File: src/rtl/gb_pkg.sv
// Shared Game Boy constants and types used by the OAM DMA engine.
package gb_pkg;

   localparam logic [15:0] OAM_BASE     = 16'hFE00;
   localparam logic [15:0] DMA_REG_ADDR = 16'hFF46;
   localparam int unsigned OAM_BYTES    = 160;

   typedef enum logic [2:0] {
      IDLE,
      STARTUP,
      ISSUE,
      WAIT,
      DONE
   } dma_state_t;

   // Pages 0xE0-0xFF are echo RAM; fold them back onto 0xC0-0xDF.
   function automatic logic [7:0] src_page(input logic [7:0] page);
      return (page < 8'hE0) ? page : 8'(page - 8'h20);
   endfunction

endpackage

File: src/rtl/oam_dma.sv
// OAM DMA engine: copies OAM_BYTES bytes from page<<8 into OAM at 0xFE00,
// one byte per M-cycle after a single start-up M-cycle.
module oam_dma #(
   parameter int unsigned READ_LATENCY = 2,
   parameter int unsigned OAM_BYTES    = gb_pkg::OAM_BYTES
) (
   input  logic        clk_in,
   input  logic        rst_in,
   input  logic        mclock_in,
   input  logic        start_in,
   input  logic [7:0]  page_in,
   output logic [7:0]  page_out,
   output logic        active_out,
   output logic [15:0] rd_addr_out,
   output logic        rd_en_out,
   input  logic [7:0]  rd_data_in,
   output logic [15:0] wr_addr_out,
   output logic [7:0]  wr_data_out,
   output logic        wr_en_out
);

   localparam int unsigned LAT    = READ_LATENCY;
   localparam logic [7:0]  OAM_HI = gb_pkg::OAM_BASE[15:8];
   localparam logic [7:0]  OAM_LO = gb_pkg::OAM_BASE[7:0];

   logic [1:0]          rst_sync;
   logic                run;

   gb_pkg::dma_state_t  state, state_d;
   logic [7:0]          index, index_d;
   logic [7:0]          page_q, page_d;
   logic [LAT-1:0]      lat_sr, lat_d;
   logic [15:0]         rd_addr_q, rd_addr_d;
   logic [15:0]         wr_addr_q, wr_addr_d;
   logic                wr_en_q, wr_en_d;
   logic                active_q, active_d;
   logic [8:0]          idx_inc;

   // Reset release synchroniser: asserts with rst_in, releases two edges later.
   always_ff @(posedge clk_in or negedge rst_in) begin
      if (!rst_in) begin
         rst_sync <= 2'b00;
      end else begin
         rst_sync <= {rst_sync[0], 1'b1};
      end
   end

   assign run = rst_sync[1];

   // State register and registered outputs.
   always_ff @(posedge clk_in or negedge rst_in) begin
      if (!rst_in) begin
         state     <= gb_pkg::IDLE;
         index     <= 8'h00;
         page_q    <= 8'h00;
         lat_sr    <= '0;
         rd_addr_q <= 16'h0000;
         wr_addr_q <= 16'h0000;
         wr_en_q   <= 1'b0;
         active_q  <= 1'b0;
      end else begin
         state     <= state_d;
         index     <= index_d;
         page_q    <= page_d;
         lat_sr    <= lat_d;
         rd_addr_q <= rd_addr_d;
         wr_addr_q <= wr_addr_d;
         wr_en_q   <= wr_en_d;
         active_q  <= active_d;
      end
   end

   // Next-state and next-output logic; lat_sr[0] is the read strobe itself.
   always_comb begin
      state_d   = state;
      index_d   = index;
      page_d    = page_q;
      lat_d     = lat_sr << 1;
      rd_addr_d = rd_addr_q;
      wr_en_d   = lat_sr[LAT-1];
      wr_addr_d = wr_addr_q;
      idx_inc   = {1'b0, index} + 9'd1;

      // The write leaving next cycle belongs to the byte still held in index.
      if (wr_en_d) begin
         wr_addr_d = {OAM_HI, 8'(OAM_LO + index)};
      end

      case (state)
         gb_pkg::IDLE: begin
            state_d = gb_pkg::IDLE;
         end
         gb_pkg::STARTUP: begin
            if (mclock_in) begin
               state_d = gb_pkg::ISSUE;
            end
         end
         gb_pkg::ISSUE: begin
            if (mclock_in) begin
               lat_d[0]  = 1'b1;
               rd_addr_d = {gb_pkg::src_page(page_q), index};
               state_d   = gb_pkg::WAIT;
            end
         end
         gb_pkg::WAIT: begin
            // Strobes here are ignored; only the completed write advances.
            if (wr_en_q) begin
               index_d = idx_inc[7:0];
               state_d = (32'(idx_inc) < OAM_BYTES) ? gb_pkg::ISSUE : gb_pkg::DONE;
            end
         end
         gb_pkg::DONE: begin
            state_d = gb_pkg::IDLE;
         end
         default: begin
            state_d = gb_pkg::IDLE;
         end
      endcase

      // A new start overrides everything; a write already on the bus completes.
      if (start_in) begin
         page_d    = page_in;
         index_d   = 8'h00;
         lat_d     = '0;
         wr_en_d   = 1'b0;
         wr_addr_d = wr_addr_q;
         rd_addr_d = rd_addr_q;
         state_d   = gb_pkg::STARTUP;
      end

      // Hold everything cleared until reset release has been synchronised.
      if (!run) begin
         state_d   = gb_pkg::IDLE;
         index_d   = 8'h00;
         page_d    = 8'h00;
         lat_d     = '0;
         rd_addr_d = 16'h0000;
         wr_addr_d = 16'h0000;
         wr_en_d   = 1'b0;
      end

      active_d = (state_d != gb_pkg::IDLE);
   end

   assign page_out    = page_q;
   assign active_out  = active_q;
   assign rd_addr_out = rd_addr_q;
   assign rd_en_out   = lat_sr[0];
   assign wr_addr_out = wr_addr_q;
   assign wr_en_out   = wr_en_q;
   // Source data is forwarded in the write cycle; zero otherwise.
   assign wr_data_out = wr_en_q ? rd_data_in : 8'h00;

endmodule

File: config.mk
export PLATFORM = ihp-sg13g2
export DESIGN_NAME = oam_dma
export DESIGN_NICKNAME = d
export VERILOG_FILES = /design/src/rtl/gb_pkg.sv /design/src/rtl/oam_dma.sv
export SDC_FILE = /design/constraint.sdc
export NUM_CORES = 1
export LEC_CHECK = 0
export BUFFER_PORTS_ARGS = -buffer_cell sg13g2_buf_4
export CAP_MARGIN = 40
export CORE_ASPECT_RATIO = 0.6
export CORE_UTILIZATION = 52
export DETAILED_ROUTE_END_ITERATION = 10
export HOLD_SLACK_MARGIN = 0.12
export MAX_ROUTING_LAYER = Metal4
export PLACE_DENSITY = 0.89
export SYNTH_ARGS = -nofsm -noshare
export SYNTH_HDL_FRONTEND = slang
export SYNTH_SLANG_ARGS = --single-unit
File: constraint.sdc
create_clock -name clk_in -period 1.3 [get_ports clk_in]
set_clock_uncertainty 0.05 [all_clocks]
set_input_delay 0.195 -clock clk_in [delete_from_list [all_inputs] [get_ports clk_in]]
set_output_delay 0.195 -clock clk_in [all_outputs]
set_load 0.1 [all_outputs]
Word level (Yosys, flattened, before mapping)
Cells that the tools add are included.
{ "word_totals": {"register_bits": 57, "in_bits": 20, "output_inout_bits": 51, "wordCells": 55} }
{ "classes": {"add_sub_neg": 2, "n_lt_le_gt_ge": 2, "n_eq_ne": 10, "n_mux": 28, "n_reduce_logical": 4} }
{ "ops": {"columns": ["op", "count"], "rows": [
  ["2-to-1 mux 16 bit", 7],
  ["2-to-1 mux 8 bit", 8],
  ["2-to-1 mux 3 bit", 6],
  ["adder 8 x 1 -> 9 bit, second input constant", 1],
  ["less-than comparator 9 x 8 -> 1 bit, second input constant", 1],
  ["one-hot mux 3 bit (3 select lines)", 1],
  ["less-than comparator 8 bit, second input constant", 1],
  ["subtractor 8 x 6 -> 8 bit, second input constant", 1],
  ["== test 3 x 2 -> 1 bit, second input constant", 2],
  ["inequality test 2 bit, second input constant", 3],
  ["inequality test 3 x 2 -> 1 bit, second input constant", 2],
  ["2-to-1 mux 1 bit", 4],
  ["2-to-1 mux 2 bit", 2],
  ["inequality test 2 x 1 -> 1 bit, second input constant", 2],
  ["AND reduction 2 bit", 2],
  ["== test 3 x 1 -> 1 bit, second input constant", 1],
  ["AND reduction 3 bit", 1],
  ["nonzero test 3 bit", 1]
]} }

Logic depth before layout (Yosys ltp)
Gate-level depths: netlist of run 1.
{ "logic_depth": {"ltp_word": 8, "ltp_mapped": 6, "depth_no_buf": 4} }

Worst setup path after synthesis of run 1
Ideal clock, no wire load.
{ "synth_timing": {"path_type": "register to register", "from": "register wr_en_q (netlist: wr_en_out)", "to": "register index[6]", "setup_time_ns": 0.123, "t_arrival_ns": 1.184, "t_required_ns": 1.127, "slack_ns": -0.057, "path_stages_with_launch": 6, "path_buffers": 1, "period_less_slack_ns": 1.357, "cell_sequence": "dfrbpq_1 buf_2 and2_1 nand4_1 or3_1 a21oi_1"} }
{ "synth_between": {"elab_chain_cells": 2} }
{ "synth_lines": {"columns": ["element", "line", "text"], "rows": [
  ["start: declaration", "oam_dma.sv:35", "logic wr_en_q, wr_en_d;"],
  ["start signal: assignment", "oam_dma.sv:68", "wr_en_q <= wr_en_d;"],
  ["inequality test 3 x 2 -> 1 bit (no line)", null, null],
  ["AND reduction 2 bit (no line)", null, null],
  ["end signal: assignment", "oam_dma.sv:63", "index <= index_d;"],
  ["end: declaration", "oam_dma.sv:30", "logic [7:0] index, index_d;"]
]} }
Every way passes these cells.
A chain may end at the register's enable or synchronous reset.

Worst setup path after layout of run 1
{ "layout_timing": {"from": "input port start_in", "to": "register rd_addr_q[13] (netlist: rd_addr_out[13])"} }
{ "layout_between": {"elab_chain_cells": 2} }
{ "layout_lines": {"columns": ["element", "line", "text"], "rows": [
  ["start: declaration", "oam_dma.sv:10", "input logic start_in,"],
  ["inequality test 2 bit (no line)", null, null],
  ["AND reduction 3 bit (no line)", null, null],
  ["end signal: assignment", "oam_dma.sv:66", "rd_addr_q <= rd_addr_d;"],
  ["end: declaration", "oam_dma.sv:33", "logic [15:0] rd_addr_q, rd_addr_d;"]
]} }
Every way passes these cells.

==> run_results.csv, run 1 <==
group,metric,value,unit
status,status,"finished, final reports clean",
synth,synth.distinct_cells,27,
clock_tree,cts_buffers,9,
route,drc,0,
finish,fillerInstances,299,
clock_tree,clkTransAtPathRegs,0.05,ns
timing,setup_viol,0,
route,wirelength_metal2,3787,um
timing,tightest_slew,0.2447,ns
global_routing,grt_use_total,0.1040,
synth,syn_area,4082,sq um
route,top_layer,"Metal4",
finish,drive_above_1_share,0.2707,
floorplan,fp-row-count,17,
power,pwr_density_cell,545.5,nW/um^2
synth,synth_comb_area_leader,"simple AND/OR/NAND/NOR gates",
global_routing,grt_pass1_vias,1895,
job,maxCapViolCount,0,
timing,timing.final.crit_period,1.217,ns
power,clkPwrFrac,0.202,
synth,synth_compound_area_frac,0.05422,
clock_tree,cts_max_level,3,
synth,avgSynthCellArea,18.47,sq um
timing,tns,0,ns
synth,synth_xor_area_frac,0.02133,
route,wl_metal3,4114,um
power,irDropWorstVdd,5.765,mV
setup_path,worstPathMaxFanout,7,
global_routing,grt_first_pass_wirelength,12970,um
timing,maxClockFrequency,821.6,MHz
synth,syn_nets,241,
placed_design,placed_area,5122,sq um
setup_path,r2r_end,"rd_addr_out[11]",
route,wl,8037,um
clock_tree,clkSinkCount,50,
clock_tree,tritoncts,"done",
setup_path,crit_type,"in2reg",
hold_path,hold_class,"reg2reg",
setup_path,r2r_start,"state[1]",
placed_design,portBuffers,69,
synth,synthMuxAreaShare,0.06667,
power,power_frac_seq,0.728,
floorplan,tap-cell-count,0,
synth,syn-instance-count,221,
setup_path,r2r_cells,5,
route,drtIter0Drc,71,
synth,synth-simple-area-share,0.1929,
floorplan,dieArea,15480,sq um
route,wl_metal4,136,um
global_routing,grt_start_max_net_pins,9,
global_routing,overflow,0,
timing,finalHoldWorstSlack,0.1484,ns
finish,fin_nets,330,
synth,yosysWarningCount,1,
floorplan,core,7310,sq um
setup_path,end_kind,"register",
power,combPwrFrac,0.070,
timing,drv_fanout,0,
clock_tree,clock_path_buffers,2,
route,wl_per_cell,25.60,um
placed_design,gp_congestion,0.6378,
synth,yosys.area.top_type,"dfrbpq_1",
synth,ys_seq_area_frac,0.6000,
route,ant_nets,0,
floorplan,initial_core_util,0.5585,
placed_design,place_hpwl,6492,um
finish,syn_to_final_growth,30.04,%
setup_path,r2r_slack,0.16,ns
setup_path,worstPathRequired,1.35,ns
timing,slew_headroom,0.9024,
hold_path,hold_end,"rst_sync[1]",
floorplan,die_x,149.4,um
clock_tree,cts_root_buf,"buf_4",
clock_tree,cts_setup_buffers,0,
synth,synth-seq-cells,50,
power,swShare,0.1568,
hold_path,hold_start,"rst_sync[0]",
floorplan,die_h,103.6,um
route,vias_per_cell,5.446,
setup_path,start_kind,"input port",
route,first_pass_iters,4,
power,p_sw,0.0004541,W
power,leakagePower,169.7,nW
timing,rsz0062_at_grt,"false",
placed_design,pre_cts_slack,0.1116,ns
power,p_int,0.002442,W
hold_path,min_path_cells,0,
timing,finalCritPeriodShare,0.9363,
finish,stdcell_area,5309,sq um
finish,diodes,0,
clock_tree,clk_latency,0.23,ns
synth,synthTopCellsByArea,"dfrbpq_1 60%, and2_1 6.7%, mux2_1 6.7%, o21ai_1 4.7%, nand2_1 3.6%",
timing,finalHoldViolCount,0,
synth,netlist.area_leader.share,0.6000,
setup_path,worstPathArrival,1.27,ns
route,vias,1710,
timing,slew_violations,0,
floorplan,num_io_pins,71,
global_routing,antenna_found_initial,0,
power,p_total,0.002896,W
timing,setup_ws,0.08284,ns
what timing repair did:
item                                    CTS  global route
gates resized for setup                   0             2
hold buffers                              1             0
endpoints found under the hold margin     1             0
endpoints found under the setup margin    0            11
power by group through the flow:
stage               clock (W)  combinational, W  sequential (W)
floorplan                   0         0.0000542         0.00219
global placement            0          0.000197         0.00214
detailed placement          0          0.000201         0.00214
CTS                  0.000602          0.000204         0.00211
global route         0.000662          0.000215         0.00211
finish               0.000585          0.000202         0.00211
worst max path at each step:
stage / start / endpoint / slack [ns] / depth (start not counted)
after floorplan: wr_en_out / index[6] / 0.11 / 5
after CTS: start_in / rd_addr_out[4] / 0.05 / 7
after detailed placement: state[1] / rd_addr_out[1] / 0.11 / 5
after global routing: start_in / rd_addr_out[13] / 0.02 / 7
final: start_in / rd_addr_out[13] / 0.08 / 7
after global placement: state[1] / rd_addr_out[1] / 0.18 / 5
flip-flops by register name (all words and copies together) (netlist names):
| signal | count |
|---|---|
| page_out | 8 |
| state | 3 |
| rst_sync | 2 |
| index | 8 |
| wr_en_out | 1 |
| rd_addr_out | 16 |
| wr_addr_out | 9 |
| lat_sr | 2 |
| active_out | 1 |
synth_stat cells:
cell type,count
a21o_1,1
a21oi_1,2
and2_1,30
and3_1,1
and4_1,2
buf_1,11
buf_2,2
buf_4,1
buf_8,1
dfrbpq_1,50
inv_1,21
mux2_1,15
nand2_1,20
nand2b_1,5
nand3_1,4
nand4_1,4
nor2_1,11
nor2b_1,4
nor3_1,2
nor4_1,2
nor4_2,1
o21ai_1,21
or3_1,2
tiehi,1
tielo,1
xnor2_1,5
xor2_1,1
cell families after synthesis:
kind of cell / Yosys count
compound gates: 24
xor+xnor: 6
buf+inv: 36
flops: 50
mux: 15
other cells: 2
simple gates: 88
through the flow:
stage	instances	utilization
floorplan	221	-
global placement	298	0.7007
detailed placement	298	0.7007
CTS	314	0.7252
global route	314	0.7262
finish	314	0.7262
final cells by class:
class                   count  area, sq um  area share
multi-input cells         133         1374      0.2587
clock buffers               9        130.6     0.02461
repair buffers             93         1192      0.2245
clock inverters             6        32.66    0.006152
flip-flops and latches     50         2451      0.4617
inverters                  21        114.3     0.02153
tie cells                   2        14.52    0.002734
cells in the final DEF, fill, tap and decap left out, types with 2 or more instances in the layout:
cell type / synthesis / routed
nand2_1: 20 / 20
inv_1: 21 / 27
nand2b_1: 5 / 4
buf_1: 11 / 19
o21ai_1: 21 / 21
mux2_1: 15 / 15
nor2b_1: 4 / 4
buf_4: 1 / 78
and2_1: 30 / 30
nand4_1: 4 / 4
dfrbpq_1: 50 / 49
a21oi_1: 2 / 2
xnor2_1: 5 / 5
nor3_1: 2 / 2
buf_2: 2 / 4
and4_1: 2 / 2
nor4_1: 2 / 2
or3_1: 2 / 2
nor2_1: 11 / 11
nand3_1: 4 / 4
routing by layer:
metal,track usage,vias to the layer above
Metal5,-,-
Metal4,0.002371,0
Metal3,0.1361,25
Metal2,0.1645,754
Metal1,-,931
worst max-delay path, cell delays in order:
cell and delay (ns):
dlygate4sd3_1 0.36, buf_4 0.09, nand2b_1 0.11, nor4_2 0.19
buf_1 0.18, nand3_1 0.10, o21ai_1 0.04
Power figures use the tool's default switching activity.
==> inputs of run 2 (changes only) <==
--- a/config.mk
+++ b/config.mk
@@ -7,8 +7,9 @@
 export LEC_CHECK = 0
 export BUFFER_PORTS_ARGS = -buffer_cell sg13g2_buf_4
 export CAP_MARGIN = 40
-export CORE_ASPECT_RATIO = 0.6
+export CORE_ASPECT_RATIO = 1.5
 export CORE_UTILIZATION = 52
+export CTS_BUF_LIST = sg13g2_buf_16
 export DETAILED_ROUTE_END_ITERATION = 10
 export HOLD_SLACK_MARGIN = 0.12
 export MAX_ROUTING_LAYER = Metal4
==> run_results.csv, run 2 (same netlist as run 1, synthesis figures left out) <==
group,metric,value,unit
status,status,"finished, final reports clean",
clock_tree,cts_setup_buffers,0,
floorplan,tap-cell-count,0,
setup_path,worstPathMaxFanout,8,
power,irDropWorstVdd,9.964,mV
timing,drv_fanout,0,
floorplan,die_h,143.5,um
timing,finalHoldViolCount,0,
finish,diodes,0,
placed_design,dp_cells,296,
clock_tree,cts_hold_buf,0,
placed_design,gp_congestion,0.6244,
floorplan,die_x,107.3,um
timing,tightest_slew,0.2771,ns
finish,drive_above_1_share,0.2669,
global_routing,grt_first_pass_wirelength,12830,um
floorplan,dieArea,15410,sq um
floorplan,fp-row-count,28,
global_routing,overflow,0,
timing,timing.final.crit_period,1.199,ns
floorplan,num_io_pins,71,
timing,slew_headroom,0.8895,
floorplan,initial_core_util,0.5357,
setup_path,worstPathRequired,1.29,ns
setup_path,start_kind,"register",
timing,tns,0,ns
timing,maxClockFrequency,834.2,MHz
power,leakagePower,175.6,nW
finish,final_common_cell,"buf_4",
floorplan,core,7620,sq um
finish,fillerInstances,331,
clock_tree,cts_max_level,3,
timing,slew_violations,0,
hold_path,hold_class,"reg2reg",
route,drtIter0Drc,134,
finish,syn_to_final_growth,36.53,%
global_routing,grt_use_total,0.1087,
clock_tree,clkTransAtPathRegs,0.02,ns
setup_path,crit_type,"reg2reg",
clock_tree,cts_resized,0,
finish,largest_reg_flops,16,
clock_tree,tritoncts,"done",
timing,finalCritPeriodShare,0.9221,
route,ant_nets,0,
finish,stdcell_area,5574,sq um
job,maxCapViolCount,0,
timing,setup_viol,0,
global_routing,antenna_found_initial,0,
route,wl_per_cell,27.39,um
route,vias_per_cell,5.797,
clock_tree,clkSinkCount,50,
timing,finalHoldWorstSlack,0.1446,ns
setup_path,end_kind,"register",
timing,rsz0062_at_grt,"false",
finish,fin_nets,327,
route,drc,0,
power,pwr_density_cell,681.9,nW/um^2
finish,fin_cells,311,
setup_path,worstPathArrival,1.18,ns
clock_tree,clock_path_buffers,2,
route,first_pass_iters,4,
placed_design,place_hpwl,6502,um
global_routing,grt_pass1_vias,1760,
route,vias,1803,
placed_design,placed_area,5133,sq um
clock_tree,clk_latency,0.16,ns
clock_tree,cts_root_buf,"buf_16",
global_routing,grt_start_max_net_pins,9,
finish,final_cell_mix,"71 x buf_4, 49 x dfrbpq_1, 30 x and2_1",
clock_tree,cts_buffers,9,
route,wl,8518,um
placed_design,portBuffers,69,
run 2: final cells by class:
cell class | count | area, sq um | share of cell area
Clock buffer | 9 | 408.2 | 0.07324
Inverter | 21 | 114.3 | 0.02051
Timing Repair Buffer | 90 | 1185 | 0.2126
Multi-Input combinational cell | 133 | 1368 | 0.2454
Clock inverter | 6 | 32.66 | 0.005859
Sequential cell | 50 | 2451 | 0.4398
Tie cell | 2 | 14.52 | 0.002604
run 2: through the flow:
stage            util  worst slack [ns]  power, W
2_1_floorplan       -            0.1131  0.002245
3_3_place_gp   0.6736            0.2049  0.002335
3_5_place_dp   0.6736            0.1701  0.002339
4_1_cts        0.7314            0.1452  0.003814
5_1_grt        0.7314           0.01768  0.003879
6_report       0.7314            0.1013  0.003801
run 2: critical path, stage by stage, from the launching register on:
cell and delay [ns]:
dfrbpq_1 0.25, nand2b_1 0.17, nor4_1 0.13, nand2b_1 0.23, buf_1 0.15, o21ai_1 0.08
run 2: report_power, final:
part	total [W]	switching, W	internal (W)
logic	0.000204	0.000126	0.0000783
clock network	0.00148	0.000456	0.00102
registers	0.00212	0.0000139	0.00211
run 2: path summary, 6_finish.rpt:
kind	slack, ns	cells past startpoint	end	start
min reg2reg	0.14	0	rst_sync[1]	rst_sync[0]
min	0.14	0	rst_sync[1]	rst_sync[0]
max in group asynchronous	0.61	3	index[4]	rst_in
max reg2reg	0.10	5	rd_addr_out[8]	state[1]
min in group asynchronous	0.19	1	page_out[0]	rst_in
max	0.10	5	rd_addr_out[8]	state[1]
run 2: per-layer routing:
| layer | share of wire | wire, um | track usage |
|---|---|---|---|
| Metal2 | 0.59 | 5029 | 0.2354 |
| Metal5 | 0 | 0 | - |
| Metal4 | 0.051 | 435 | 0.002810 |
| Metal3 | 0.36 | 3053 | 0.09259 |
==> inputs of run 3 (changes only) <==
--- a/config.mk
+++ b/config.mk
@@ -8,12 +8,12 @@
 export BUFFER_PORTS_ARGS = -buffer_cell sg13g2_buf_4
 export CAP_MARGIN = 40
 export CORE_ASPECT_RATIO = 1.5
-export CORE_UTILIZATION = 52
-export CTS_BUF_LIST = sg13g2_buf_16
+export CORE_UTILIZATION = 53
+export CTS_BUF_LIST = sg13g2_buf_4
 export DETAILED_ROUTE_END_ITERATION = 10
 export HOLD_SLACK_MARGIN = 0.12
 export MAX_ROUTING_LAYER = Metal4
-export PLACE_DENSITY = 0.89
+export PLACE_DENSITY = 0.91
 export SYNTH_ARGS = -nofsm -noshare
 export SYNTH_HDL_FRONTEND = slang
 export SYNTH_SLANG_ARGS = --single-unit
==> run_results.csv, run 3 (same netlist as run 1, synthesis figures left out) <==
group,metric,value,unit
floorplan,core,7519,sq um
timing,tightest_slew,0.2511,ns
floorplan,dieArea,15200,sq um
global_routing,grt_start_max_net_pins,9,
setup_path,start_kind,"input port",
placed_design,place_hpwl,6075,um
floorplan,tap-cell-count,0,
finish,drive_above_1_share,0.2756,
timing,timing.final.crit_period,1.274,ns
floorplan,fp-row-count,28,
timing,finalHoldViolCount,0,
finish,syn_to_final_growth,30.22,%
global_routing,grt_first_pass_wirelength,12330,um
power,p_int,0.002443,W
global_routing,grt_pass1_vias,1779,
finish,stdcell_area,5316,sq um
hold_path,hold_class,"reg2reg",
global_routing,use_metal3,0.1004,
timing,tns,0,ns
global_routing,antenna_found_initial,0,
clock_tree,clkTransAtPathRegs,0.05,ns
power,combPwrFrac,0.070,
global_routing,overflow,0,
placed_design,placed_area,5102,sq um
clock_tree,cts_root_buf,"buf_4",
finish,diodes,0,
setup_path,worstPathArrival,1.32,ns
floorplan,die_h,142.5,um
global_routing,grt_use_total,0.1045,
power,pwr_density_cell,548.1,nW/um^2
setup_path,crit_type,"in2reg",
global_routing,gr-usage-metal2,0.2142,
route,vias_per_cell,5.506,
finish,final_cell_mix,"79 x buf_4, 49 x dfrbpq_1, 30 x and2_1",
setup_path,worstPathRequired,1.35,ns
global_routing,grtUsagemetal4,0,
route,first_pass_iters,4,
power,p_sw,0.0004705,W
status,status,"finished, final reports clean",
clock_tree,clkSinkCount,50,
power,leakagePower,175.8,nW
timing,setup_ws,0.02649,ns
floorplan,initial_core_util,0.5430,
placed_design,pre_cts_slack,0.1439,ns
floorplan,num_io_pins,71,
timing,slew_headroom,0.8998,
timing,finalHoldWorstSlack,0.1553,ns
timing,setup_viol,0,
route,vias,1718,
timing,slew_violations,0,
finish,largest_reg_flops,16,
power,irDropWorstVdd,6.371,mV
power,swShare,0.1615,
clock_tree,clk_latency,0.23,ns
setup_path,end_kind,"register",
power,p_total,0.002914,W
finish,fillerInstances,362,
finish,fin_nets,328,
timing,maxClockFrequency,785.2,MHz
route,wl_per_cell,25.26,um
finish,final_common_cell,"buf_4",
route,drtIter0Drc,106,
route,drc,0,
timing,drv_fanout,0,
job,maxCapViolCount,0,
clock_tree,clock_path_buffers,2,
clock_tree,cts_max_level,3,
floorplan,die_x,106.7,um
power,clkPwrFrac,0.206,
route,wl,7882,um
setup_path,worstPathMaxFanout,8,
timing,finalCritPeriodShare,0.9796,
power,power_frac_seq,0.724,
global_routing,globalRoute.busiestLayer,"Metal2",
placed_design,portBuffers,69,
clock_tree,tritoncts,"done",
route,ant_nets,0,
placed_design,gp_congestion,0.6116,
clock_tree,cts_buffers,9,
-- run 3: cell types whose count changed in the layout (fill, tap and decap cells not counted), sizes merged --
cell,change
buf,-2
dlygate4sd3,+3
-- run 3: path summary, 6_finish.rpt --
kind | start | slack [ns] | end | cells after the start
worst max register to register | state[1] | 0.10 | rd_addr_out[14] | 5
min in group asynchronous | rst_in | 0.48 | rst_sync[1] | 2
worst max-delay path | start_in | 0.03 | rd_addr_out[7] | 7
max in group asynchronous | rst_in | 0.29 | rd_addr_out[3] | 4
worst min register to register | rst_sync[0] | 0.16 | rst_sync[1] | 0
worst min-delay path | rst_sync[0] | 0.16 | rst_sync[1] | 0
-- run 3: layout make-up --
type                    count  area (sq um)  area share
tie cells                   2         14.52    0.002730
clock inverters             6         32.66    0.006143
flip-flops and latches     50          2451      0.4611
inverters                  21         114.3     0.02150
multi-input cells         133          1368      0.2573
repair buffers             91          1205      0.2266
clock buffers               9         130.6     0.02457
-- run 3: power groups by stage --
stage          sequential [W]  combinational [W]  clock (W)
3_3_place_gp          0.00214           0.000194          0
6_report              0.00211           0.000204   0.000601
4_1_cts               0.00211           0.000205   0.000613
5_1_grt               0.00211           0.000215   0.000676
2_1_floorplan         0.00219          0.0000542          0
3_5_place_dp          0.00214           0.000198          0
-- run 3: per-layer routing --
metal	share of wire	wire length, um
Metal2	0.58	4599
Metal4	0.028	224
Metal3	0.39	3058
Metal5	0	0
-- run 3: what timing repair did --
item / CTS / global route
hold buffers: 3 / 0
endpoints found under the setup margin: 0 / 7
endpoints found under the hold margin: 5 / 0
setup buffers: 0 / 0
gates resized for setup: 0 / 1
-- run 3: stage by stage --
stage,utilization,std cells
floorplan,-,221
finish,0.7070,312
CTS,0.7068,312
detailed placement,0.6786,294
global placement,0.6786,294
global route,0.7070,312
-- run 3: critical path, stage by stage --
cell and delay (ns):
dlygate4sd3_1 0.37, buf_4 0.10, nand2b_1 0.11, nor4_2 0.17
buf_1 0.22, nand2_1 0.11, o21ai_1 0.06
